--- config.mk ---
export PLATFORM = asap7
export DESIGN_NAME = if_pc_predict
export DESIGN_NICKNAME = d
export VERILOG_FILES = /design/src/rtl/cpu_defs.sv /design/src/rtl/branch_predictor_table.sv /design/src/rtl/if_pc_predict.sv
export SDC_FILE = /design/constraint.sdc
export NUM_CORES = 1
export LEC_CHECK = 0
export ABC_CLOCK_PERIOD_IN_PS = 450
export CORE_MARGIN = 1.5
export CORE_UTILIZATION = 60
export CORNER = TC
export DETAILED_ROUTE_END_ITERATION = 7
export DONT_BUFFER_PORTS = 1
export GPL_ROUTABILITY_DRIVEN = 1
export HOLD_SLACK_MARGIN = 15.0
export PLACE_DENSITY = 0.78
export SLEW_MARGIN = 10
export SYNTH_ARGS = -nofsm -noshare
export SYNTH_HDL_FRONTEND = slang
export SYNTH_SLANG_ARGS = --single-unit
--- constraint.sdc ---
# times in ps, capacitances in fF
create_clock -name clk -period 450 [get_ports clk]
set_clock_uncertainty 20 [all_clocks]
set_input_delay 0 -clock clk [delete_from_list [all_inputs] [get_ports clk]]
set_output_delay 0 -clock clk [all_outputs]
set_load 1 [all_outputs]
--- src/rtl/cpu_defs.sv ---
// Shared CPU definitions for the fetch stage: reset address, PC step,
// instruction width and the 2-bit branch counter encodings.
package cpu_defs;

  localparam int          INSTR_W      = 32;
  localparam logic [31:0] RESET_PC_DEF = 32'h0000_3000;
  localparam logic [31:0] PC_INC       = 32'd4;

  // Two-bit saturating branch counter; the MSB is the taken prediction.
  typedef enum logic [1:0] {
    SNT = 2'b00,
    WNT = 2'b01,
    WT  = 2'b10,
    ST  = 2'b11
  } ctr_t;

  // Saturating step of a branch counter toward the resolved outcome.
  function automatic ctr_t ctr_step(input ctr_t cur, input logic taken);
    ctr_t res;
    res = cur;
    if (taken) begin
      if (cur != ST) res = ctr_t'(cur + 2'b01);
    end else begin
      if (cur != SNT) res = ctr_t'(cur - 2'b01);
    end
    return res;
  endfunction

  // A counter is predicting taken when it is in either taken state.
  function automatic logic ctr_taken(input ctr_t cur);
    return (cur == WT) || (cur == ST);
  endfunction

endpackage

--- src/rtl/branch_predictor_table.sv ---
// Direct-mapped branch history table (2-bit counters) plus branch target
// buffer. One combinational lookup port, one clocked update port.
// Only built when BHT_PREDICT_EN is defined.
module branch_predictor_table
  import cpu_defs::*;
#(
  parameter int BHT_IDX_W = 6
) (
  input  logic               clk,
  input  logic               rst_n,
  input  logic [INSTR_W-1:0] lookup_pc,
  output logic               lookup_taken,
  output logic [INSTR_W-1:0] lookup_target,
  input  logic               upd_valid,
  input  logic [INSTR_W-1:0] upd_pc,
  input  logic               upd_taken,
  input  logic [INSTR_W-1:0] upd_target
);

  localparam int DEPTH = 1 << BHT_IDX_W;
  localparam int TAG_W = INSTR_W - BHT_IDX_W - 2;
  localparam int TGT_W = INSTR_W - 2;

  ctr_t             ctr_q    [DEPTH];
  logic             valid_q  [DEPTH];
  logic [TAG_W-1:0] tag_q    [DEPTH];
  logic [TGT_W-1:0] target_q [DEPTH];

  logic [BHT_IDX_W-1:0] lookup_idx;
  logic [TAG_W-1:0]     lookup_tag;
  logic [BHT_IDX_W-1:0] upd_idx;
  logic [TAG_W-1:0]     upd_tag;
  logic                 upd_hit;
  ctr_t                 upd_ctr;
  logic                 unused_low_bits;

  assign lookup_idx = lookup_pc[BHT_IDX_W+1:2];
  assign lookup_tag = lookup_pc[INSTR_W-1:BHT_IDX_W+2];
  assign upd_idx    = upd_pc[BHT_IDX_W+1:2];
  assign upd_tag    = upd_pc[INSTR_W-1:BHT_IDX_W+2];

  // Byte-offset bits never take part in indexing or stored targets.
  assign unused_low_bits = ^{lookup_pc[1:0], upd_pc[1:0], upd_target[1:0]};

  // Lookup reads the stored state, so a same-cycle update is not yet visible.
  always_comb begin
    lookup_taken  = 1'b0;
    lookup_target = {target_q[lookup_idx], 2'b00};
    if (valid_q[lookup_idx] && (tag_q[lookup_idx] == lookup_tag)) begin
      lookup_taken = ctr_taken(ctr_q[lookup_idx]);
    end
  end

  // New counter value: a branch that doesn't own the entry restarts from the
  // weak state matching its outcome instead of inheriting another branch's history.
  always_comb begin
    upd_hit = valid_q[upd_idx] && (tag_q[upd_idx] == upd_tag);
    if (upd_hit) begin
      upd_ctr = ctr_step(ctr_q[upd_idx], upd_taken);
    end else begin
      upd_ctr = upd_taken ? WT : WNT;
    end
  end

  // Table storage: cleared on reset, written by resolved conditional branches.
  always_ff @(posedge clk or negedge rst_n) begin
    if (!rst_n) begin
      for (int i = 0; i < DEPTH; i++) begin
        ctr_q[i]    <= WNT;
        valid_q[i]  <= 1'b0;
        tag_q[i]    <= '0;
        target_q[i] <= '0;
      end
    end else if (upd_valid) begin
      ctr_q[upd_idx] <= upd_ctr;
      if (upd_taken) begin
        valid_q[upd_idx]  <= 1'b1;
        tag_q[upd_idx]    <= upd_tag;
        target_q[upd_idx] <= upd_target[INSTR_W-1:2];
      end
    end
  end

endmodule

--- src/rtl/if_pc_predict.sv ---
// IF-stage PC generator: holds the fetch PC, drives the instruction-memory
// address and chooses the next PC from redirect, stall, prediction or +4.
// Prediction hardware is present only when BHT_PREDICT_EN is defined;
// otherwise fetch is purely sequential and the update port is ignored.
module if_pc_predict
  import cpu_defs::*;
#(
  parameter logic [31:0] RESET_PC  = RESET_PC_DEF,
  parameter int          BHT_IDX_W = 6
) (
  input  logic               clk,
  input  logic               rst_n,
  input  logic               stall,
  input  logic               redirect,
  input  logic [INSTR_W-1:0] redirect_pc,
  input  logic               upd_valid,
  input  logic [INSTR_W-1:0] upd_pc,
  input  logic               upd_taken,
  input  logic [INSTR_W-1:0] upd_target,
  output logic [INSTR_W-1:0] pc_if,
  output logic               branch_predict_if
);

  logic [INSTR_W-1:0] pc_next;
  logic [INSTR_W-1:0] pc_seq;
  logic [INSTR_W-1:0] redirect_aligned;
  logic [INSTR_W-1:0] pred_target;
  logic               pred_taken;
  logic               unused_redirect_low;

  assign pc_seq              = pc_if + PC_INC;
  assign redirect_aligned    = {redirect_pc[INSTR_W-1:2], 2'b00};
  assign unused_redirect_low = ^redirect_pc[1:0];

`ifdef BHT_PREDICT_EN
  branch_predictor_table #(
    .BHT_IDX_W (BHT_IDX_W)
  ) u_table (
    .clk           (clk),
    .rst_n         (rst_n),
    .lookup_pc     (pc_if),
    .lookup_taken  (pred_taken),
    .lookup_target (pred_target),
    .upd_valid     (upd_valid),
    .upd_pc        (upd_pc),
    .upd_taken     (upd_taken),
    .upd_target    (upd_target)
  );
`else
  logic                 unused_upd;
  logic [BHT_IDX_W-1:0] unused_idx;

  assign pred_taken  = 1'b0;
  assign pred_target = pc_seq;
  assign unused_upd  = ^{upd_valid, upd_pc, upd_taken, upd_target};
  assign unused_idx  = pc_if[BHT_IDX_W+1:2];
`endif

  assign branch_predict_if = pred_taken;

  // Next-PC priority: EX redirect wins over a stall, a stall wins over prediction.
  always_comb begin
    pc_next = pc_seq;
    if (redirect) begin
      pc_next = redirect_aligned;
    end else if (stall) begin
      pc_next = pc_if;
    end else if (pred_taken) begin
      pc_next = {pred_target[INSTR_W-1:2], 2'b00};
    end
  end

  // Fetch PC register.
  always_ff @(posedge clk or negedge rst_n) begin
    if (!rst_n) begin
      pc_if <= RESET_PC;
    end else begin
      pc_if <= pc_next;
    end
  end

endmodule
--- asap7_excerpts/config.mk ---
# Some lines of asap7/config.mk
# A value set with ?= is a default, which the design's own settings replace.
export DONT_USE_CELLS          = *x1p*_ASAP7* *xp*_ASAP7*
export DONT_USE_CELLS          += SDF* ICG*
export IO_PLACER_H             ?= M4
export IO_PLACER_V             ?= M5
export MIN_ROUTING_LAYER       ?= M2
export MIN_CLK_ROUTING_LAYER   ?= M4
export MAX_ROUTING_LAYER       ?= M7
--- asap7_excerpts/tech.lef ---
# Some lines of asap7/lef/asap7_tech_1x_201209.lef
LAYER M2
  TYPE ROUTING ;
  DIRECTION HORIZONTAL ;
  WIDTH 0.018 ;
  PITCH 0.045 0.036 ;
END M2
LAYER M3
  TYPE ROUTING ;
  DIRECTION VERTICAL ;
  PITCH 0.036 ;
  WIDTH 0.018 ;
END M3
LAYER M4
  TYPE ROUTING ;
  DIRECTION HORIZONTAL ;
  PITCH 0.048 ;
  WIDTH 0.024 ;
END M4
LAYER M5
  TYPE ROUTING ;
  DIRECTION VERTICAL ;
  PITCH 0.048 ;
  WIDTH 0.024 ;
END M5
LAYER M6
  TYPE ROUTING ;
  DIRECTION HORIZONTAL ;
  PITCH 0.064 ;
  WIDTH 0.032 ;
END M6
LAYER M7
  TYPE ROUTING ;
  DIRECTION VERTICAL ;
  PITCH 0.064 ;
  WIDTH 0.032 ;
  TYPE ROUTING ;
  DIRECTION VERTICAL ;
END M7
# Some lines of asap7/lef/asap7sc7p5t_28_R_1x_220121a.lef
SITE asap7sc7p5t
  CLASS CORE ;
  SIZE 0.054 BY 0.270 ;
END asap7sc7p5t
--- asap7_excerpts/setRC.tcl ---
# Some lines of asap7/setRC.tcl
# kohm/um and fF/um, for estimates until the routed wires are extracted.
set_layer_rc -layer M2 -resistance 4.62311E-02 -capacitance 1.84542E-01
set_layer_rc -layer M3 -resistance 3.63251E-02 -capacitance 1.53955E-01
set_layer_rc -layer M4 -resistance 2.03083E-02 -capacitance 1.89434E-01
set_layer_rc -layer M5 -resistance 1.93005E-02 -capacitance 1.71593E-01
set_layer_rc -layer M6 -resistance 1.18619E-02 -capacitance 1.76146E-01
set_layer_rc -layer M7 -resistance 1.25311E-02 -capacitance 1.47030E-01
set_wire_rc -signal -resistance 3.23151E-02 -capacitance 1.73323E-01
set_wire_rc -clock -resistance 5.13971E-02 -capacitance 1.44549E-01
--- asap7_excerpts/cells.lib ---
/* Excerpt of the cell library that the flow read, with its values unchanged. Cells: for some kinds
   of gate, the type with the most total area after synthesis (run 1). It also covers part of the
   worst setup path after layout (run 1). Some of that path's arcs have their delay table, with only
   the index points near the path's slews and loads. Where several tables fit an arc's edges, the
   slowest sets its delay; tables that set no delay on this path are left out. All files have the
   units and conditions of the first. Everything else is left out. */
/* asap7/lib/NLDM/asap7sc7p5t_AO_RVT_TT_nldm_211120.lib.gz */
library (asap7sc7p5t_AO_RVT_TT_nldm_211120) {
  delay_model : table_lookup;
  capacitive_load_unit (1,ff);
  leakage_power_unit : "1pW";
  time_unit : "1ps";
  voltage_unit : "1V";
  nom_temperature : 25;
  nom_voltage : 0.7;
  operating_conditions (PVT_0P7V_25C) {
    process : 1;
    temperature : 25;
    voltage : 0.7;
  }
  lu_table_template (delay_template_7x7_x1) {
    variable_1 : input_net_transition;
    variable_2 : total_output_net_capacitance;
  }
  cell (AO31x2_ASAP7_75t_R) {
    area : 0.23328;
    leakage_power () {
      value : 216.797;
    }
    pin (Y) {
      direction : output;
      function : "(A1 * A2 * A3) + (B)";
    }
    pin (A1) {
      direction : input;
      capacitance : 1.10756;
    }
    pin (A2) {
      direction : input;
      capacitance : 1.03094;
    }
    pin (A3) {
      direction : input;
      capacitance : 1.02065;
    }
    pin (B) {
      direction : input;
      capacitance : 0.911775;
    }
  }
  cell (AOI221x1_ASAP7_75t_R) {
    area : 0.20412;
    pin (Y) {
      direction : output;
      function : "(!A1 * !B1 * !C) + (!A1 * !B2 * !C) + (!A2 * !B1 * !C) + (!A2 * !B2 * !C)";
      timing () {
        related_pin : "B1";
        timing_sense : negative_unate;
        timing_type : combinational;
        when : "(A1 * !A2 * B2 * !C)";
        cell_rise (delay_template_7x7_x1) {
          index_1 ("10, 20");
          index_2 ("0.72, 1.44");
          values ( \
            "14.4422, 18.7248", \
            "16.8971, 21.2242" \
          );
        }
      }
    }
    pin (A1) {
      direction : input;
      capacitance : 0.882277;
    }
    pin (A2) {
      direction : input;
      capacitance : 0.835462;
    }
    pin (B1) {
      direction : input;
      capacitance : 0.88196;
    }
    pin (B2) {
      direction : input;
      capacitance : 0.841105;
    }
    pin (C) {
      direction : input;
      capacitance : 0.869254;
    }
  }
}
/* asap7/lib/NLDM/asap7sc7p5t_INVBUF_RVT_TT_nldm_220122.lib.gz */
library (asap7sc7p5t_INVBUF_RVT_TT_nldm_211120) {
  lu_table_template (delay_template_7x7_x1) {
    variable_1 : input_net_transition;
    variable_2 : total_output_net_capacitance;
  }
  cell (BUFx2_ASAP7_75t_R) {
    area : 0.0729;
    pin (Y) {
      direction : output;
      function : "A";
      timing () {
        related_pin : "A";
        timing_sense : positive_unate;
        timing_type : combinational;
        cell_rise (delay_template_7x7_x1) {
          index_1 ("5, 10, 20, 40, 80");
          index_2 ("1.44, 2.88");
          values ( \
            "17.1391, 20.4947", \
            "18.9382, 22.2233", \
            "22.2077, 25.515", \
            "27.6291, 31.04", \
            "34.9755, 38.488" \
          );
        }
      }
    }
    pin (A) {
      direction : input;
      capacitance : 0.534279;
    }
  }
}
/* asap7/lib/NLDM/asap7sc7p5t_OA_RVT_TT_nldm_211120.lib.gz */
library (asap7sc7p5t_OA_RVT_TT_nldm_211120) {
  cell (OA31x2_ASAP7_75t_R) {
    area : 0.2187;
    leakage_power () {
      value : 191.122;
    }
    pin (Y) {
      direction : output;
      function : "(A1 * B1) + (A2 * B1) + (A3 * B1)";
    }
    pin (A1) {
      direction : input;
      capacitance : 0.881756;
    }
    pin (A2) {
      direction : input;
      capacitance : 0.886317;
    }
    pin (A3) {
      direction : input;
      capacitance : 1.06364;
    }
    pin (B1) {
      direction : input;
      capacitance : 0.5018;
    }
  }
}
/* asap7/lib/NLDM/asap7sc7p5t_SEQ_RVT_TT_nldm_220123.lib */
library (asap7sc7p5t_SEQ_RVT_TT_nldm_220123) {
  lu_table_template (delay_template_7x7) {
    variable_1 : input_net_transition;
    variable_2 : total_output_net_capacitance;
  }
  cell (DFFASRHQNx1_ASAP7_75t_R) {
    area : 0.37908;
    leakage_power () {
      value : 288.555;
    }
    pin (QN) {
      direction : output;
      function : "IQN";
      timing () {
        related_pin : "CLK";
        timing_sense : non_unate;
        timing_type : rising_edge;
        cell_fall (delay_template_7x7) {
          index_1 ("10, 20, 40");
          index_2 ("2.88, 5.76");
          values ( \
            "68.9454, 82.3745", \
            "72.3062, 85.7377", \
            "77.9739, 91.4094" \
          );
        }
      }
    }
    pin (CLK) {
      direction : input;
      capacitance : 0.462899;
    }
    pin (D) {
      direction : input;
      capacitance : 0.561679;
    }
    pin (RESETN) {
      direction : input;
      capacitance : 0.73979;
    }
    pin (SETN) {
      direction : input;
      capacitance : 1.07945;
    }
    ff (IQN,IQNN) {
      clear : "!SETN";
      clocked_on : "CLK";
      next_state : "!D";
      preset : "!RESETN";
    }
  }
}
/* asap7/lib/NLDM/asap7sc7p5t_SIMPLE_RVT_TT_nldm_211120.lib.gz */
library (asap7sc7p5t_SIMPLE_RVT_TT_nldm_211120) {
  lu_table_template (delay_template_7x7_x1) {
    variable_1 : input_net_transition;
    variable_2 : total_output_net_capacitance;
  }
  cell (OR3x1_ASAP7_75t_R) {
    area : 0.08748;
    pin (Y) {
      direction : output;
      function : "(A) + (B) + (C)";
      timing () {
        related_pin : "A";
        timing_sense : positive_unate;
        timing_type : combinational;
        cell_fall (delay_template_7x7_x1) {
          index_1 ("20, 40, 80");
          index_2 ("2.88, 5.76, 11.52, 23.04");
          values ( \
            "39.1567, 49.4658, 68.614, 106.062", \
            "44.7739, 55.0552, 74.2353, 111.694", \
            "53.1983, 63.8639, 83.2008, 120.714" \
          );
        }
      }
    }
    pin (A) {
      direction : input;
      capacitance : 0.591509;
    }
    pin (B) {
      direction : input;
      capacitance : 0.553062;
    }
    pin (C) {
      direction : input;
      capacitance : 0.553348;
    }
  }
}
* The excerpt's cells in the synthesized netlist (run 1)
Instances and area:
- DFFASRHQNx1 | number 30, total area 11.372 um^2
- AO31x2 | number 11, total area 2.566 um^2
- OA31x2 | number 8, total area 1.750 um^2
- OR3x1 | number 17, total area 1.487 um^2
- BUFx2 | number 11, total area 0.802 um^2
- AOI221x1 | number 2, total area 0.408 um^2
- other types (31) | number 167, total area 15.615 um^2
- all cells | number 246, total area 34.001 um^2

* Slew, load and delay along the final worst setup path (run 1)
With extracted wires. A load is pins plus wire; the timer also models wire resistance, so a delay can differ from the table's value at that load.
Start of the path: kind register -> register, launch clock arrival 49.9 ps
Arcs:
- DFFASRHQNx1 | pins CLK to QN, edge in and out rise to fall, input wire delay 0.0 ps, input transition 29.0 ps, load capacitance 3.86 fF, cell delay 79.2 ps, arrival at the output 129.1 ps
- OR4x1 | pins C to Y, edge in and out fall to fall, input wire delay 0.7 ps, input transition 46.2 ps, load capacitance 7.43 fF, cell delay 70.8 ps, arrival at the output 200.5 ps
- OR3x1 | pins A to Y, edge in and out fall to fall, input wire delay 1.0 ps, input transition 61.8 ps, load capacitance 9.52 fF, cell delay 71.3 ps, arrival at the output 272.8 ps
- OR4x1 | pins C to Y, edge in and out fall to fall, input wire delay 1.9 ps, input transition 75.5 ps, load capacitance 1.03 fF, cell delay 50.0 ps, arrival at the output 324.8 ps
- AOI221x1 | pins B1 to Y, edge in and out fall to rise, input wire delay 0.1 ps, input transition 17.4 ps, load capacitance 0.70 fF, cell delay 16.1 ps, arrival at the output 340.9 ps
- BUFx2 | pins A to Y, edge in and out rise to rise, input wire delay 0.1 ps, input transition 28.5 ps, load capacitance 0.68 fF, cell delay 22.7 ps, arrival at the output 363.7 ps
- BUFx2 | pins A to Y, edge in and out rise to rise, input wire delay 0.1 ps, input transition 8.0 ps, load capacitance 0.74 fF, cell delay 16.6 ps, arrival at the output 380.4 ps
- BUFx2 | pins A to Y, edge in and out rise to rise, input wire delay 0.1 ps, input transition 7.6 ps, load capacitance 0.74 fF, cell delay 16.5 ps, arrival at the output 396.9 ps
End of the path: arrival 397.0 ps, required time 463.6 ps, setup slack 66.7 ps

==> results of run 1 <==
[where the power goes]
part / switching, mW / internal, mW
Combinational: 0.0340 / 0.0443
Sequential: 0.0121 / 0.0711
Clock: 0.0265 / 0.0157
[synth_stat cells, drive strengths merged (2+ instances only)]
library cell | instances | share of area (%)
XNOR2 | 6 | 2.8
NOR2 | 13 | 3.3
NAND2 | 4 | 1.0
OAI22 | 3 | 1.3
AOI221 | 2 | 1.2
OA21 | 2 | 0.60
OR4 | 19 | 5.8
INV | 37 | 4.8
AO21 | 16 | 4.1
BUF | 17 | 4.4
AND4 | 3 | 0.90
AND2 | 14 | 3.6
OA31 | 8 | 5.1
DFFASRHQN | 30 | 33
AO22 | 5 | 1.9
OR5 | 6 | 2.1
OR3 | 17 | 4.4
OA221 | 2 | 1.4
AO31 | 11 | 7.5
OR2 | 9 | 2.3
AND3 | 5 | 1.3
NOR3 | 3 | 1.4
OAI21 | 4 | 1.4
[how the worst max path moves through the flow]
| stage | startpoint | endpoint | slack, ps | cells past startpoint |
|---|---|---|---|---|
| after floorplan | pc_if[2] | pc_if[16] | 159 | 5 |
| after CTS | pc_if[7] | pc_if[18] | 76 | 7 |
| after detailed placement | pc_if[7] | pc_if[18] | 126 | 4 |
| after global routing | pc_if[7] | pc_if[18] | 62 | 7 |
| final | pc_if[7] | pc_if[18] | 67 | 7 |
| after global placement | pc_if[7] | pc_if[18] | 128 | 4 |
[tightest hold or removal path, cell delays in order]
cell and delay, ps:
BUFx2 36, XOR2x2 34, AO21x1 18, BUFx2 17
[layer usage]
layer	track usage [%]	part of all wire, %
M2	19.95	31
M3	19.17	50
M4	2.994	14
M5	2.644	5.0
M6	0	0
M7	0	0
[kinds of logic (layout without fill, tap and decap cells)]
logic type                after synthesis  after routing  synth area share [%]
xor gates and xnor gates                7              7                 3.302
AOI/OAI and AO/OA                      58             58                 26.89
and+or+nand+nor                        95             95                 26.93
other                                   2             33                0.2573
buffers and inverters                  54            216                 9.177
DFF                                    30             30                 33.45
[timing repair]
action                                  CTS  global route
hold endpoints to repair                 60            26
endpoints found under the setup margin    0             0
hold buffers                            102            69
[layout by cell type (no fill, tap or decap), drive strengths merged, types with 3 or more instances in the layout]
cell       synthesis  routed
AO21              16      16
AND2              14      14
OA31               8       8
NOR3               3       3
TIELO              1       3
OR2                9       9
AND3               5       5
OAI22              3       3
OAI21              4       4
TIEHI              1      30
OR5                6       6
AO31              11      11
AO22               5       5
NAND2              4       4
NOR2              13      13
AND4               3       3
XNOR2              6       6
BUF               17     179
OR3               17      17
INV               37      37
DFFASRHQN         30      30
OR4               19      19
[final cells by class]
class,instances,area (um2)
multi-input combinational,160,19.42
timing repair buffer,172,12.55
sequential,30,11.37
fill,219,6.226
inverter,37,1.618
tap,54,1.575
tie,33,1.443
clock buffer,7,0.5103
[stage by stage]
stage,area [um2],hold slack [ps],total power [mW],cells
after floorplan,35.36,-46.67,0.1241,277
after global placement,35.52,-41.43,0.1246,315
after detailed placement,35.52,-41.77,0.1253,315
after CTS,43.46,-37.18,0.1890,424
after global routing,48.49,18.18,0.2093,493
final,48.49,17.67,0.2038,493
==> impl_metrics.toml, run 1 <==
[worst_hold_path]
hold_path_startpoint = "stall"
hold_class = "in2reg"
min_path_cells = 4
hold_path_end = "pc_if[2]"

[detailed_routing]
ant_nets = 0
drc = 0
drt_iter0_markers = 58
detail_route.wl_per_cell_um = 1.982
routed_wl_um = 977
wl_m4_um = 133
avgViaCountPerCell = 6.777
m3_length_um = 493
drtPass1Iterations = 4
vias = 3341
wl_m2_um = 300

[final_layout]
reg.largest.list = "pc_if: 30 flops"
largest_register_ffs = 30
antenna_cells = 0
regMostFlops = "pc_if"
layout.nets = 541
drive_above_1_share_pct = 53.76
area_growth_pct = 42.62
layout.core_utilization_pct = 88.62

[global_routing]
grt_pass1_wl_um = 1311
grt_pass1_vias = 2720
grt_max_degree = 35
grt-ovfl-total = 0
grt_usage_pct = 9.244

[clock_tree]
path_clk_slew_ps = 29
cts_tree = "built"
clkSinkCount = 30
clk_path_buf_depth = 2
ctsHtreeMaxLevel = 2
clk_latency_ps = 50
numCtsBuffers = 5
cts_resized = 0
post-cts-setup-buffer-count = 0
cts-root-buf = "BUFx2"

[critical_path]
worst-r2r-setup-slack_ps = 67
path_cells = "OR4x1 -> OR3x1 -> OR4x1 -> AOI221x1 -> BUFx2 -> BUFx2 -> BUFx2"
timing.rr.start = "pc_if[7]"
worstPathMaxFanout = 10
endpoint_kind = "register"
crit_path_start_kind = "register"
reg2regPathDepth = 7
cpMostUsedCell = "BUFx2"
cp.required_ps = 464
cp_top_family = "simple AND/OR/NAND/NOR gates"
crit_buf_inv = 3
slowest_stage = "DFFASRHQNx1"
crit_type = "reg2reg"
r2r_end = "pc_if[18]"
slowest_delay_ps = 79
worst_ep_arrival_time_ps = 397

[timing]
finalSetupViolations = 0
fmax_mhz = 2609
hold_viol = 0
maxSlewHeadroom_pct = 49.60
period_share_pct = 85.19
period_minus_slack_ps = 383.3
worst_pin_slew_ps = 161.3
tns_ps = 0
fin_ws_ps = 66.66
drv_slew = 0
rsz0062_at_grt = "false"

[logic_synthesis]
ys_async_sr_fraction_pct = 100.0
ys_ff_latch = 30
ys.flop_type = "DFFASRHQNx1"
netlist_area_um2 = 34.00
syn_inst = 246
synth-seq-area-share_pct = 33.45
synth_cell_types = 37
synth_warnings = 1
syn_area_per_cell_um2 = 0.1382

[floorplan]
die_width_um = 10.53
num_io_pins = 135
initial_core_util_pct = 62.14
core_area_um2 = 54.72
die_area_um2 = 110.8
num_rows = 27
die_h_um = 10.53

[job]
max-cap-violations = 0

[power_and_ir_drop]
ir_drop_uv = 1134
p_per_area_nw_per_um2 = 4202
power.leakage_nw = 31.31

[place]
place_hpwl_um = 560.3
pre_cts_ws_ps = 126.4
portBuffers = 0
gp_congestion = 0.5427

[outcome]
status = "finished clean"
(Power assumes the default switching activity.)
==> run 2, diff against run 1 <==
ABC_AREA = 1   (was unset)
CELL_PAD_IN_SITES_DETAIL_PLACEMENT = 1   (was unset)
CELL_PAD_IN_SITES_GLOBAL_PLACEMENT = 2   (was unset)
CORE_UTILIZATION = 40   (was 60)
PLACE_DENSITY = unset   (was 0.78)
PLACE_DENSITY_LB_ADDON = 0.1   (was unset)
==> run 2 against run 1 <==
  * Sequential power up 0.6%
  * Wire length is 5.1% higher
  * Sequential share of layout area fell by 1.2 points
  * Synthesized cell count is 12% higher
  * Highest routed layer unchanged
  * Fmax up 7.1%
  * Critical path type is now in2reg
  * First-iteration DRC count fell by 55%
  * Worst setup slack improved by 26 ps
  * Final area up 5.3%
  * Register-to-register slack improved by 45 ps
  * Largest power group is now combinational cells
==> impl_metrics.toml, run 2 <==
[logic_synthesis]
synth.area.top_cells = "DFFASRHQNx1, NOR2x1, OAI21x1"
syn_inst = 276
netlist_area_um2 = 34.96
synth_top_area_share_pct = 32.53
ys_ff_latch = 30
syn_area_per_cell_um2 = 0.1267
synth_warnings = 1
ys_async_sr_fraction_pct = 100.0
ys.flop_type = "DFFASRHQNx1"
synth_cell_types = 25
yosysTopAreaCell = "DFFASRHQNx1"
synth-seq-area-share_pct = 32.53
synth.most_common_cell = "NOR2x1"
synth_commonest_cells = "NOR2x1, INVx1, NAND2x1, DFFASRHQNx1, OAI21x1"

[floorplan]
num_io_pins = 135
die_area_um2 = 152.5
num_rows = 34
initial_core_util_pct = 41.01
die_width_um = 12.35
core_area_um2 = 85.26
die_h_um = 12.35

[final_layout]
multi_input_area_um2 = 20.76
final_common_cell = "BUFx2"
num-fill-cells = 727
reg.largest.list = "pc_if: 30 flops"
regArea_um2 = 11.37
area_growth_pct = 46.00
drive_above_1_share_pct = 45.64
regMostFlops = "pc_if"
antenna_cells = 0
largest_register_ffs = 30
fin_cells = 550
layout.nets = 584
layout.core_utilization_pct = 59.87
layout_common_cells = "BUFx2, NOR2x1, INVx1, NAND2x1"

[timing]
rsz0062_at_grt = "false"
fmax_mhz = 2795
tns_ps = 0
period_share_pct = 79.51
worst_pin_slew_ps = 261.2
maxSlewHeadroom_pct = 18.38
finalSetupViolations = 0
period_minus_slack_ps = 357.8
hold-worst-slack_ps = 15.05
hold_viol = 0
drv_slew = 0

[power_and_ir_drop]
fin_total_pwr_uw = 219.4
ir_drop_uv = 1293
p_per_area_nw_per_um2 = 4297
power.leakage_nw = 33.79

[global_routing]
grt_usage_pct = 7.320
grt_pass1_wl_um = 1421
grt_pass1_vias = 2921
grt_max_degree = 32
grt-ovfl-total = 0

[detailed_routing]
drc = 0
routed_wl_um = 1027
avgViaCountPerCell = 5.793
ant_nets = 0
drtPass1Iterations = 4
vias = 3186
detail_route.wl_per_cell_um = 1.867
drt_iter0_markers = 26

[place]
gp_congestion = 0.5167
place_hpwl_um = 632.3
place_inst = 365
portBuffers = 0

[clock_tree]
ctsHoldBuffers = 105
path_clk_slew_ps = 29
cts_tree = "built"
cts-root-buf = "BUFx2"
cts_resized = 0
clk_latency_ps = 50
clk_path_buf_depth = 2
numCtsBuffers = 5
clkSinkCount = 30
ctsHtreeMaxLevel = 2
post-cts-setup-buffer-count = 0

[critical_path]
crit_path_start_kind = "primary input"
cp.required_ps = 464
worst_ep_arrival_time_ps = 371
endpoint_kind = "register"
worstPathMaxFanout = 31
crit_type = "in2reg"

[job]
max-cap-violations = 0

[outcome]
status = "finished clean"

[worst_hold_path]
hold_class = "in2async"
==> run 2: cell types whose count changed after synthesis, sizes merged, moves of 17 or more <==
cell   delta
NAND2    +36
OR3      -17
AOI22    +17
OAI21    +24
OR4      -19
NOR2     +32
==> run 2: metal layers <==
layer | up-vias | routed length, um | GRT usage [%]
M7 | - | 0 | 0
M6 | 0 | 0 | 0
M5 | 0 | 48 | 2.114
M4 | 44 | 78 | 2.475
M3 | 139 | 527 | 15.31
M2 | 1741 | 372 | 15.58
M1 | 1262 | - | -
==> run 2: per-stage QoR <==
step	cell area (um2)	setup slack, ps
after floorplan	36.32	175.1
after global placement	37.56	154.7
after detailed placement	37.56	152.1
after CTS	45.72	122.1
after global routing	51.04	81.03
final	51.04	92.21
==> run 2: where the power goes <==
group	internal, mW	switching, mW
logic	0.0467	0.0463
registers	0.0718	0.0119
clock network	0.0157	0.0269
==> run 2: kinds of logic after synthesis <==
| logic type | share of synthesized area [%] |
|---|---|
| flops | 32.53 |
| other cells | 0.2502 |
| compound gates | 28.44 |
| buf+inv | 7.840 |
| xor+xnor | 4.712 |
| simple gates | 26.23 |
==> run 2: path summary, 6_finish.rpt <==
kind                                startpoint         to  slack, ps  cells after the start
min in group clk                redirect_pc[4]   pc_if[4]         18                      6
worst max-delay path                  redirect  pc_if[23]         92                     10
worst min register to register       pc_if[27]  pc_if[27]         74                      3
max in group asynchronous                rst_n  pc_if[13]        325                      5
worst min-delay path                     rst_n  pc_if[18]         15                      5
worst max register to register        pc_if[2]  pc_if[23]        111                     10
==> run 2: worst max-delay path, cell delays in order <==
cell and delay, ps:
BUFx2 62, INVx2 47, NAND2x1 14, INVx1 112, AOI22x1 24, BUFx2 30
BUFx2 20, OAI21x1 8, BUFx2 22, BUFx2 18
==> run 2: final cells by class <==
type | count | share of cell area, %
Tap cell | 68 | 3.885
Timing Repair Buffer | 178 | 25.42
Tie cell | 33 | 2.828
Clock buffer | 7 | 0.9997
Inverter | 43 | 3.913
Sequential cell | 30 | 22.28
Multi-Input combinational cell | 191 | 40.67
